`src/rtl/pipelined_function_unit.sv`:
```
// Registered ALU/shift/compare unit with an iterative shift-add multiplier and restoring divider.
// Valid/ready handshake on both sides; single-cycle ops return in one cycle, mul/div in WIDTH+1.
module pipelined_function_unit #(
  parameter int WIDTH     = 32,
  parameter bit MULDIV_EN = 1'b1
) (
  input  logic             clk,
  input  logic             rst_n,
  input  logic             flush,
  input  logic             in_valid,
  output logic             in_ready,
  input  logic [WIDTH-1:0] A,
  input  logic [WIDTH-1:0] B,
  input  logic [3:0]       FS,
  output logic             out_valid,
  input  logic             out_ready,
  output logic [WIDTH-1:0] Result,
  output logic             Z,
  output logic             C,
  output logic             V,
  output logic             busy
);

  localparam int SHW = $clog2(WIDTH);
  localparam logic [1:0] S_IDLE = 2'd0;
  localparam logic [1:0] S_BUSY = 2'd1;
  localparam logic [1:0] S_DONE = 2'd2;

  logic [1:0]       r_state;
  logic             r_out_valid;
  logic             r_busy;
  logic [WIDTH-1:0] r_result;
  logic             r_z;
  logic             r_c;
  logic             r_v;
  logic [SHW-1:0]   r_cnt;
  logic [WIDTH-1:0] r_acc;
  logic [WIDTH-1:0] r_q;
  logic [WIDTH-1:0] r_m;
  logic             r_op_mul;
  logic             r_op_hi;

  logic             w_accept;
  logic             w_is_iter;
  logic [WIDTH:0]   w_sum;
  logic [WIDTH:0]   w_diff;
  logic [WIDTH-1:0] w_alu_res;
  logic             w_alu_c;
  logic             w_alu_v;
  logic [WIDTH:0]   w_step_add;
  logic [WIDTH:0]   w_step_sh;
  logic [WIDTH:0]   w_step_sub;
  logic [WIDTH-1:0] w_acc_nxt;
  logic [WIDTH-1:0] w_q_nxt;
  logic [WIDTH-1:0] w_iter_res;

  assign in_ready  = (r_state == S_IDLE) || ((r_state == S_DONE) && out_ready);
  assign w_accept  = in_valid && in_ready;
  assign w_is_iter = MULDIV_EN && (FS >= 4'd10) && (FS <= 4'd13);
  assign w_sum     = {1'b0, A} + {1'b0, B};
  assign w_diff    = {1'b0, A} - {1'b0, B};

  assign out_valid = r_out_valid;
  assign busy      = r_busy;
  assign Result    = r_result;
  assign Z         = r_z;
  assign C         = r_c;
  assign V         = r_v;

  // Single-cycle datapath evaluated on the live operands
  always_comb begin
    w_alu_res = {WIDTH{1'b0}};
    w_alu_c   = 1'b0;
    w_alu_v   = 1'b0;
    case (FS)
      4'd0: begin
        w_alu_res = w_sum[WIDTH-1:0];
        w_alu_c   = w_sum[WIDTH];
        w_alu_v   = (A[WIDTH-1] == B[WIDTH-1]) && (w_sum[WIDTH-1] != A[WIDTH-1]);
      end
      4'd1: begin
        w_alu_res = w_diff[WIDTH-1:0];
        w_alu_c   = ~w_diff[WIDTH];
        w_alu_v   = (A[WIDTH-1] != B[WIDTH-1]) && (w_diff[WIDTH-1] != A[WIDTH-1]);
      end
      4'd2:    w_alu_res = A & B;
      4'd3:    w_alu_res = A | B;
      4'd4:    w_alu_res = A ^ B;
      4'd5:    w_alu_res = A << B[SHW-1:0];
      4'd6:    w_alu_res = A >> B[SHW-1:0];
      4'd7:    w_alu_res = $signed(A) >>> B[SHW-1:0];
      4'd8:    w_alu_res = {{(WIDTH-1){1'b0}}, ($signed(A) < $signed(B))};
      4'd9:    w_alu_res = {{(WIDTH-1){1'b0}}, (A < B)};
      default: w_alu_res = {WIDTH{1'b0}};
    endcase
  end

  // One multiply (shift-add) or divide (restoring) step; acc holds high product / remainder
  always_comb begin
    w_step_add = {1'b0, r_acc} + {1'b0, r_m};
    w_step_sh  = {r_acc, r_q[WIDTH-1]};
    w_step_sub = w_step_sh - {1'b0, r_m};
    w_acc_nxt  = r_acc;
    w_q_nxt    = r_q;
    if (r_op_mul) begin
      if (r_q[0]) begin
        {w_acc_nxt, w_q_nxt} = {w_step_add, r_q[WIDTH-1:1]};
      end else begin
        {w_acc_nxt, w_q_nxt} = {1'b0, r_acc, r_q[WIDTH-1:1]};
      end
    end else if (!w_step_sub[WIDTH]) begin
      w_acc_nxt = w_step_sub[WIDTH-1:0];
      w_q_nxt   = {r_q[WIDTH-2:0], 1'b1};
    end else begin
      w_acc_nxt = w_step_sh[WIDTH-1:0];
      w_q_nxt   = {r_q[WIDTH-2:0], 1'b0};
    end
    w_iter_res = r_op_hi ? w_acc_nxt : w_q_nxt;
  end

  // Control FSM, operand capture and registered result/flags
  always_ff @(posedge clk or negedge rst_n) begin
    if (!rst_n) begin
      r_state     <= S_IDLE;
      r_out_valid <= 1'b0;
      r_busy      <= 1'b0;
      r_result    <= {WIDTH{1'b0}};
      r_z         <= 1'b0;
      r_c         <= 1'b0;
      r_v         <= 1'b0;
      r_cnt       <= {SHW{1'b0}};
      r_acc       <= {WIDTH{1'b0}};
      r_q         <= {WIDTH{1'b0}};
      r_m         <= {WIDTH{1'b0}};
      r_op_mul    <= 1'b0;
      r_op_hi     <= 1'b0;
    end else if (flush) begin
      r_state     <= S_IDLE;
      r_out_valid <= 1'b0;
      r_busy      <= 1'b0;
      r_cnt       <= {SHW{1'b0}};
    end else begin
      case (r_state)
        S_BUSY: begin
          r_acc <= w_acc_nxt;
          r_q   <= w_q_nxt;
          if (r_cnt == {SHW{1'b0}}) begin
            r_state     <= S_DONE;
            r_out_valid <= 1'b1;
            r_busy      <= 1'b0;
            r_result    <= w_iter_res;
            r_z         <= (w_iter_res == {WIDTH{1'b0}});
            r_c         <= 1'b0;
            r_v         <= 1'b0;
          end else begin
            r_cnt <= r_cnt - {{(SHW-1){1'b0}}, 1'b1};
          end
        end
        S_IDLE, S_DONE: begin
          if (w_accept && w_is_iter) begin
            // FS[2] clear selects MUL/MULHU, set selects DIVU/REMU; FS[0] picks the high half
            r_state     <= S_BUSY;
            r_out_valid <= 1'b0;
            r_busy      <= 1'b1;
            r_cnt       <= SHW'(WIDTH - 1);
            r_op_mul    <= ~FS[2];
            r_op_hi     <= FS[0];
            r_m         <= FS[2] ? B : A;
            r_q         <= FS[2] ? A : B;
            r_acc       <= {WIDTH{1'b0}};
          end else if (w_accept) begin
            r_state     <= S_DONE;
            r_out_valid <= 1'b1;
            r_result    <= w_alu_res;
            r_z         <= (w_alu_res == {WIDTH{1'b0}});
            r_c         <= w_alu_c;
            r_v         <= w_alu_v;
          end else if ((r_state == S_DONE) && !out_ready) begin
            r_state <= S_DONE;
          end else begin
            r_state     <= S_IDLE;
            r_out_valid <= 1'b0;
          end
        end
        default: begin
          r_state     <= S_IDLE;
          r_out_valid <= 1'b0;
          r_busy      <= 1'b0;
        end
      endcase
    end
  end

endmodule
```
`config.mk`:
```
export PLATFORM = ihp-sg13g2
export DESIGN_NAME = pipelined_function_unit
export DESIGN_NICKNAME = d
export VERILOG_FILES = /design/src/rtl/pipelined_function_unit.sv
export SDC_FILE = /design/constraint.sdc
export NUM_CORES = 1
export LEC_CHECK = 0
export ABC_AREA = 1
export BUFFER_PORTS_ARGS = -buffer_cell sg13g2_buf_4
export CAP_MARGIN = 20
export CORE_MARGIN = 17
export CORE_UTILIZATION = 40
export DETAILED_ROUTE_END_ITERATION = 12
export GPL_TIMING_DRIVEN = 0
export PLACE_DENSITY_LB_ADDON = 0.15
export SLEW_MARGIN = 0
export SYNTH_ARGS = -nofsm -noshare
export SYNTH_HDL_FRONTEND = slang
export SYNTH_SLANG_ARGS = --single-unit
```
`constraint.sdc`:
```
create_clock -name clk -period 3.65 [get_ports clk]
set_clock_uncertainty 0.1 [all_clocks]
set_input_delay 0.73 -clock clk [delete_from_list [all_inputs] [get_ports clk]]
set_output_delay 0.73 -clock clk [all_outputs]
set_load 0.01 [all_outputs]
```
==> results.toml, run 1 <==
[hold_path]
min_path_type = "reg2reg"

[clocking]
numCtsBuffers = 49
htreeDepth = 5
root_buffer = "buf_16"
clockBufferDepth = 3
cts.sinks = 142
clkTransAtPathRegs_ns = 0.02
clk_latency_ns = 0.29
hold_buffers = 0
cts_tree = "built"

[final_layout]
syn_to_final_growth_pct = 26.0
diodes = 0
finish.net_count = 4056
layoutNonFillerInstCount = 3995
final_common_cell = "nand2_1"
utilization = 0.509
fin_area_sq_um = 43300
final_cell_mix = "nand2_1, buf_1, inv_1, o21ai_1, a21oi_1"
fillers = 5335
drive_gt1_frac = 0.156

[floorplan]
die_h_um = 327
taps = 0
die_w_um = 327
rows = 77
coreArea_sq_um = 85100
die-area_sq_um = 107000
ioPinCount = 111
initial_core_util = 0.404

[sta]
drv_fanout = 1
timing.hold.ws_ns = 0.198
post-route-period-util = 1.19
min_period_ns = 4.34
relSlewSlack = 0.860
finalWorstSetupSlack_ns = -0.689
fmax_ghz = 0.230
grt_setup_unrepaired = "yes"
hold_viol_final = 0
worstMarginPinSlew_ns = 0.351
setup_viol = 23
report.final.slew_viol_count = 0

[routing]
viasPerCell = 6.62
wl_per_cell_um = 32.8
ant_nets = 0
drt_drc_violations_left = 0
totalWireLength_um = 131000
vias = 26500
drtIter0Drc = 2546
first_pass_iters = 6

[global_route]
grt_usage = 0.155
overflow = 0
grt_max_degree = 17
grt_pass1_wl_um = 186000
grt_antenna_before_repair = 0
grt_pass1_vias = 24500

[placed_design]
hpwl_um = 106000
port_buffers = 48
place_area_sq_um = 36400
gp_congestion = 0.588
place_ws_ns = -2.24
dp_cells = 3578

[synthesis]
ys_seq_area_frac = 0.203
ys_types = 34
postSynthCellCount = 3343
synthesis.area_sq_um = 34300
yosys.area.top_type_share = 0.203
syn-num-nets = 3416
synth_area_leaders = "dfrbpq_1, nand2_1, o21ai_1"
yosysWarningCount = 1
synth_seq_cells = 142
syn_area_per_cell_sq_um = 10.3
yosysTopAreaCell = "dfrbpq_1"

[power_and_ir_drop]
irDropWorstVdd_uv = 12300
pwr-share-comb = 0.555
power_density_nw_per_um2 = 318
p_seq_frac = 0.249
switchingPower_uw = 5740
leakage_uw = 2.86
p_int_uw = 8010
sw_frac_of_total = 0.417
p_clk_frac = 0.196

[setup_path]
timing.rr.start = "r_acc[0]"
path_common_cell = "nand2_1"
cp-end-kind = "flip-flop"
crit_fanout = 3
critical_path.endpoint = "Z"
startpoint_type = "input port"
rrSetupSlack_ns = -0.48
critPathLaunch = "B[0]"
reg2reg_depth = 51
worstPathArrival_ns = 4.41
max_stage_delay_ns = 0.18
required_ns = 3.72
cpMaxStageDelayCell = "o21ai_1"
worstSetupPathType = "in2reg"
reg2reg_to = "Z"

[outcome]
failed_checks = "fanout limit, setup timing"
outcome = "complete, but fails checks"

[run]
drv_cap = 0
==> kinds of logic after synthesis <==
logic type	count (synthesis)	synth area share
AOI/OAI and AO/OA	852	0.237
xor gates and xnor gates	53	0.0224
buffers and inverters	666	0.145
DFF	142	0.203
muxes	40	0.0211
and+or+nand+nor	1590	0.372
==> cells in the mapped netlist (all sizes together) <==
library cell	n
nand4	16
a21o	37
inv	413
and3	8
xor2	7
buf	252
o21ai	370
a221oi	20
nor3	24
a22oi	58
nor2	321
nor2b	51
nand2b	68
nand3b	4
nand2	858
and2	12
a21oi	367
nor4	8
mux2	40
or2	2
xnor2	46
nand3	218
dfrbpq	142
dlygate4sd2	1
==> registers in the layout, indices dropped and copies added (netlist names) <==
name and flops:
r_cnt 5, V 1, out_valid 1, r_m 32, r_q 32, r_op_mul 1
busy 1, r_op_hi 1, Z 1, r_acc 32, C 1, r_state 2
Result 32
==> power groups by stage <==
stage / sequential (uW) / combinational [uW] / clock [uW]
after floorplan: 3340 / 4160 / 0
after global placement: 3420 / 5950 / 0
after detailed placement: 3420 / 6290 / 0
after CTS: 3410 / 6750 / 2690
after global routing: 3470 / 8240 / 2770
final: 3420 / 7630 / 2690
==> final cells by class <==
class,count,area [sq um],area share
clock buffer,49,2220,0.0514
timing repair buffer,590,5460,0.126
buffer,252,3020,0.0697
clock inverter,14,76.2,0.00176
multi-input combinational,2535,23100,0.535
inverter,413,2380,0.0550
sequential,142,6960,0.161
==> worst max-delay path: cells and delay by family <==
family,cells,cell delay [ns]
AOI/OAI and AO/OA,6,0.79
buffers and inverters,6,0.46
and+or+nand+nor,28,2.44
==> metrics by stage <==
step | setup TNS, ns | power, uW
3_5_place_dp | -33.90 | 9710
2_1_floorplan | -0.288 | 7500
6_report | -3.87 | 13800
5_1_grt | -14.00 | 14500
4_1_cts | -1.80 | 12900
3_3_place_gp | -6.90 | 9370
==> worst min path at each step <==
stage,slack (ns),startpoint,to,cells past startpoint
6_report,0.20,busy,busy,2
2_1_floorplan,0.18,r_cnt[3],r_cnt[3],2
3_3_place_gp,0.19,r_cnt[3],r_cnt[3],2
4_1_cts,0.20,Result[26],Result[26],2
3_5_place_dp,0.20,Result[26],Result[26],2
5_1_grt,0.22,Result[26],Result[26],2
==> what timing repair did <==
action / 4_1_cts / 5_1_grt
pin swaps: 51 / 95
gates resized for setup: 232 / 144
setup buffers: 309 / 111
endpoints found under the setup margin: 68 / 66
==> routing by layer <==
metal | share of wire | routed length, um | vias up | track usage
Metal1 | - | - | 12200 | -
Metal2 | 0.45 | 58700 | 12200 | 0.381
Metal3 | 0.40 | 52200 | 1942 | 0.220
Metal4 | 0.15 | 19600 | 91 | 0.0379
Metal5 | 0.0044 | 579 | - | 0.000989
Power figures use the tool's default switching activity.
==> inputs of run 2 (changes only) <==
--- a/config.mk
+++ b/config.mk
@@ -8,7 +8,6 @@
 export ABC_AREA = 1
 export BUFFER_PORTS_ARGS = -buffer_cell sg13g2_buf_4
 export CAP_MARGIN = 20
-export CORE_MARGIN = 17
 export CORE_UTILIZATION = 40
 export DETAILED_ROUTE_END_ITERATION = 12
 export GPL_TIMING_DRIVEN = 0
==> run 2 against run 1 <==
Net effect:
- critical path type unchanged
- critical path depth is the same
- the run still ends with fanout limit, setup timing unresolved
- combinational power fell by 2%
- global-route usage fell by 0.12 points
- power shrank 1.2%
- largest power group unchanged
- highest routed layer unchanged
- final cell count is 1.1% lower
==> results.toml, run 2 (synthesized netlist as in run 1, its figures left out) <==
[run]
drv_cap = 0

[sta]
hold_viol_final = 0
report.final.slew_viol_count = 0
setup_viol = 17
finalWorstSetupSlack_ns = -0.732
fmax_ghz = 0.228
grt_setup_unrepaired = "yes"
timing.hold.ws_ns = 0.199
post-route-period-util = 1.20
drv_fanout = 1
relSlewSlack = 0.856
min_period_ns = 4.38
worstMarginPinSlew_ns = 0.361
finalSetupTns_ns = -3.19

[clocking]
clkTransAtPathRegs_ns = 0.02
root_buffer = "buf_16"
clockBufferDepth = 3
hold_buffers = 0
htreeDepth = 5
numCtsBuffers = 49
cts.sinks = 142
clk_latency_ns = 0.30
cts_tree = "built"

[floorplan]
coreArea_sq_um = 85100
die_h_um = 328
taps = 0
rows = 77
ioPinCount = 111
initial_core_util = 0.404
die-area_sq_um = 108000
die_w_um = 328

[placed_design]
gp_congestion = 0.583
port_buffers = 48
place_area_sq_um = 36400
hpwl_um = 106000

[final_layout]
finish.net_count = 4012
multi_input_area_sq_um = 23200
diodes = 0
fillers = 5283
drive_gt1_frac = 0.161
seq_area_sq_um = 6960
final_cell_mix = "nand2_1, buf_1, o21ai_1"
final_common_cell = "nand2_1"
syn_to_final_growth_pct = 25.1
fin_area_sq_um = 43000

[routing]
totalWireLength_um = 130000
first_pass_iters = 5
drtIter0Drc = 2453
viasPerCell = 6.65
wl_per_cell_um = 32.9
vias = 26300
drt_drc_violations_left = 0
ant_nets = 0

[setup_path]
startpoint_type = "input port"
critical_path.endpoint = "Z"
cpMaxStageDelayCell = "nand4_1"
required_ns = 3.72
crit_cells = 40
critPathBufInv = 19
critical-path-top-delay-family = "buffers and inverters"
worstSetupPathType = "in2reg"
reg2reg_depth = 51
path_common_cell = "buf_4"
max_stage_delay_ns = 0.17
cp-end-kind = "flip-flop"
timing.rr.start = "r_acc[0]"
worstPathArrival_ns = 4.45
rrSetupSlack_ns = -0.51
crit_fanout = 8
reg2reg_to = "Z"
critPathLaunch = "B[3]"

[global_route]
grt_usage = 0.154
overflow = 0
grt_pass1_wl_um = 185000
grt_antenna_before_repair = 0
grt_pass1_vias = 24100
grt_max_degree = 17

[outcome]
outcome = "complete, but fails checks"
failed_checks = "fanout limit, setup timing"

[power_and_ir_drop]
switchingPower_uw = 5650
pwr-share-comb = 0.550
p_int_uw = 7930
p_seq_frac = 0.252
power_density_nw_per_um2 = 316
p_clk_frac = 0.197
sw_frac_of_total = 0.416
power_uw = 13600
irDropWorstVdd_uv = 25000
leakage_uw = 2.89

[hold_path]
hold_depth = 2
min_path_type = "reg2reg"
run 2: changes by cell type in the layout (fill, tap and decap cells not counted), sizes merged:
cell  delta
buf     -44
run 2: layer usage:
metal	wire [um]	vias up	global-route usage
Metal5	603	-	0
Metal2	57500	12100	0.373
Metal1	-	12100	-
Metal3	52000	1906	0.219
Metal4	20000	117	0.0417
run 2: worst min-delay path by stage:
stage	start	endpoint	slack (ns)
floorplan	r_cnt[3]	r_cnt[3]	0.18
global placement	r_cnt[3]	r_cnt[3]	0.19
detailed placement	busy	busy	0.20
CTS	busy	busy	0.20
global route	Result[26]	Result[26]	0.23
finish	busy	busy	0.20
run 2: worst register-to-register path, delay by kind of cell, from the launching register on:
family	cells	stage delay [ns]
AOI/OAI and AO/OA	2	0.15
buffers and inverters	6	0.41
DFF	1	0.21
and+or+nand+nor	43	3.16
run 2: layout make-up:
cell class | instances | share of cell area
multi-input cells | 2535 | 0.539
flip-flops and latches | 142 | 0.162
repair buffers | 545 | 0.119
plain buffers | 253 | 0.0707
inverters | 413 | 0.0555
clock buffers | 49 | 0.0517
clock inverters | 14 | 0.00177
run 2: what timing repair did:
item                       CTS  global route
setup buffers              239           107
pin swaps                   71            77
setup endpoints to repair   64            67
resized for setup          222           169
hold endpoints to repair     0             0
run 2: stage by stage:
stage | setup WS [ns] | cells | util
global placement | -1.54 | 3391 | 0.412
CTS | -0.644 | 3874 | 0.489
finish | -0.732 | 3951 | 0.505
detailed placement | -2.25 | 3578 | 0.428
global route | -0.971 | 3951 | 0.505
floorplan | -0.136 | 3343 | -
run 2: power by group through the flow:
stage	logic [uW]	registers, uW	clock network, uW
floorplan	4160	3340	0
global placement	5960	3420	0
detailed placement	6300	3420	0
CTS	6670	3410	2680
global route	8100	3470	2760
finish	7480	3420	2680
==> inputs of run 3 (changes only) <==
--- a/config.mk
+++ b/config.mk
@@ -8,6 +8,7 @@
 export ABC_AREA = 1
 export BUFFER_PORTS_ARGS = -buffer_cell sg13g2_buf_4
 export CAP_MARGIN = 20
+export CORE_MARGIN = 20
 export CORE_UTILIZATION = 40
 export DETAILED_ROUTE_END_ITERATION = 12
 export GPL_TIMING_DRIVEN = 0
==> constraint.sdc (replaced) <==
create_clock -name clk -period 3.65 [get_ports clk]
set_clock_uncertainty 0.1 [all_clocks]
set_input_delay 0.73 -clock clk [delete_from_list [all_inputs] [get_ports clk]]
set_output_delay 0.73 -clock clk [all_outputs]
set_load 0.02 [all_outputs]
==> run 3 against run 2 <==
Net effect:
- the run still ends with fanout limit, setup timing unresolved
- non-clock buffer count increased by 110
- via count up 1.8%
- flip-flop and latch count stayed put
- first-iteration DRC count increased by 6.1%
- die area is 3.1% higher
- setup slack got worse by 0.070 ns
- cell area rose by 1.9%
- critical endpoint unchanged
==> results.toml, run 3 (synthesized netlist as in run 1, its figures left out) <==
[outcome]
outcome = "complete, but fails checks"
failed_checks = "fanout limit, setup timing"

[sta]
worstMarginPinSlew_ns = 0.361
finalSetupTns_ns = -5.85
post-route-period-util = 1.22
finalWorstSetupSlack_ns = -0.802
min_period_ns = 4.45
setup_viol = 24
report.final.slew_viol_count = 0
fmax_ghz = 0.225
grt_setup_unrepaired = "yes"
hold_viol_final = 0
drv_fanout = 1
relSlewSlack = 0.856

[placed_design]
hpwl_um = 106000
place_ws_ns = -2.23
place_area_sq_um = 36400
port_buffers = 48
gp_congestion = 0.578
dp_cells = 3577

[clocking]
root_buffer = "buf_16"
hold_buffers = 0
clkTransAtPathRegs_ns = 0.02
clk_latency_ns = 0.30
cts_tree = "built"
clockBufferDepth = 3
cts.sinks = 142
numCtsBuffers = 49
htreeDepth = 5

[setup_path]
cp-end-kind = "flip-flop"
worstSetupPathType = "in2reg"
path_common_cell = "nand2_1"
worstPathArrival_ns = 4.53
required_ns = 3.73
startpoint_type = "input port"
cpMaxStageDelayCell = "nor4_2"
crit_fanout = 5
max_stage_delay_ns = 0.18

[global_route]
grt_pass1_wl_um = 189000
overflow = 0
grt_max_degree = 17
grt_pass1_vias = 24800
grt_antenna_before_repair = 0
grt_usage = 0.151

[floorplan]
die_w_um = 333
taps = 0
die-area_sq_um = 111000
die_h_um = 333
initial_core_util = 0.408
rows = 76
ioPinCount = 111
coreArea_sq_um = 84100

[final_layout]
final_cell_mix = "buf_1, nand2_1, o21ai_1"
fin_area_sq_um = 43800
drive_gt1_frac = 0.156
final_common_cell = "buf_1"
syn_to_final_growth_pct = 27.5
diodes = 0
finish.net_count = 4122
layoutNonFillerInstCount = 4061

[run]
drv_cap = 0

[routing]
totalWireLength_um = 133000
viasPerCell = 6.58
first_pass_iters = 7
drt_drc_violations_left = 0
ant_nets = 0
vias = 26700
drtIter0Drc = 2603
wl_per_cell_um = 32.7

[power_and_ir_drop]
irDropWorstVdd_uv = 11100
power_uw = 13900
leakage_uw = 2.76
power_density_nw_per_um2 = 318

[hold_path]
min_path_type = "reg2reg"
[run 3: changes by cell type in the layout (fill, tap and decap cells not counted), moves of 2 or more]
cell,before,now
inv_4,7,5
dfrbpq_1,139,137
buf_2,76,72
buf_1,575,685
buf_4,78,76
buf_8,44,51
inv_1,365,368
nor2b_2,2,6
dfrbpq_2,3,5
nand2_1,647,658
nand2_2,211,200
nor2b_1,49,45
[run 3: through the flow]
stage | hold slack [ns] | util
finish | 0.191 | 0.521
global route | 0.222 | 0.521
CTS | 0.193 | 0.508
detailed placement | 0.186 | 0.433
global placement | 0.189 | 0.417
floorplan | 0.178 | -
[run 3: critical path, delay by kind of cell]
family	cells	cell delay, ns
AOI/OAI and AO/OA	5	0.58
and+or+nand+nor	28	2.61
buffers and inverters	7	0.45
muxes	1	0.17
[run 3: layout make-up]
type                       count  area, sq um
multi-input combinational   2535        23200
timing repair buffer         657         5930
clock inverter                14         76.2
sequential                   142         6970
buffer                       251         3050
clock buffer                  49         2220
fill                        5276        40300
inverter                     413         2370
[run 3: routing by layer]
layer | track usage | routed length (um) | vias to the layer above
Metal2 | 0.360 | 59100 | 12200
Metal5 | 0.000367 | 506 | -
Metal3 | 0.217 | 53000 | 2034
Metal4 | 0.0462 | 20400 | 107
Metal1 | - | - | 12400
[run 3: where the power goes]
part,internal (uW),total [uW],switching (uW)
clock,1950,2690,733
sequential,3100,3420,323
combinational,3020,7820,4790
total,8070,13900,5850
[run 3: path summary, 6_finish.rpt]
path	from	endpoint	slack, ns	cells after the start
max	B[0]	Z	-0.80	41
min	Result[26]	Result[26]	0.19	2
max reg2reg	r_acc[0]	Z	-0.52	52
min reg2reg	Result[26]	Result[26]	0.19	2
max in group asynchronous	rst_n	Result[21]	2.08	4
min in group asynchronous	rst_n	r_q[17]	0.76	2
[run 3: timing repair]
action                     CTS  global route
pin swaps                   56            62
setup buffers              375           133
gates resized for setup    259           136
setup endpoints to repair   68            65
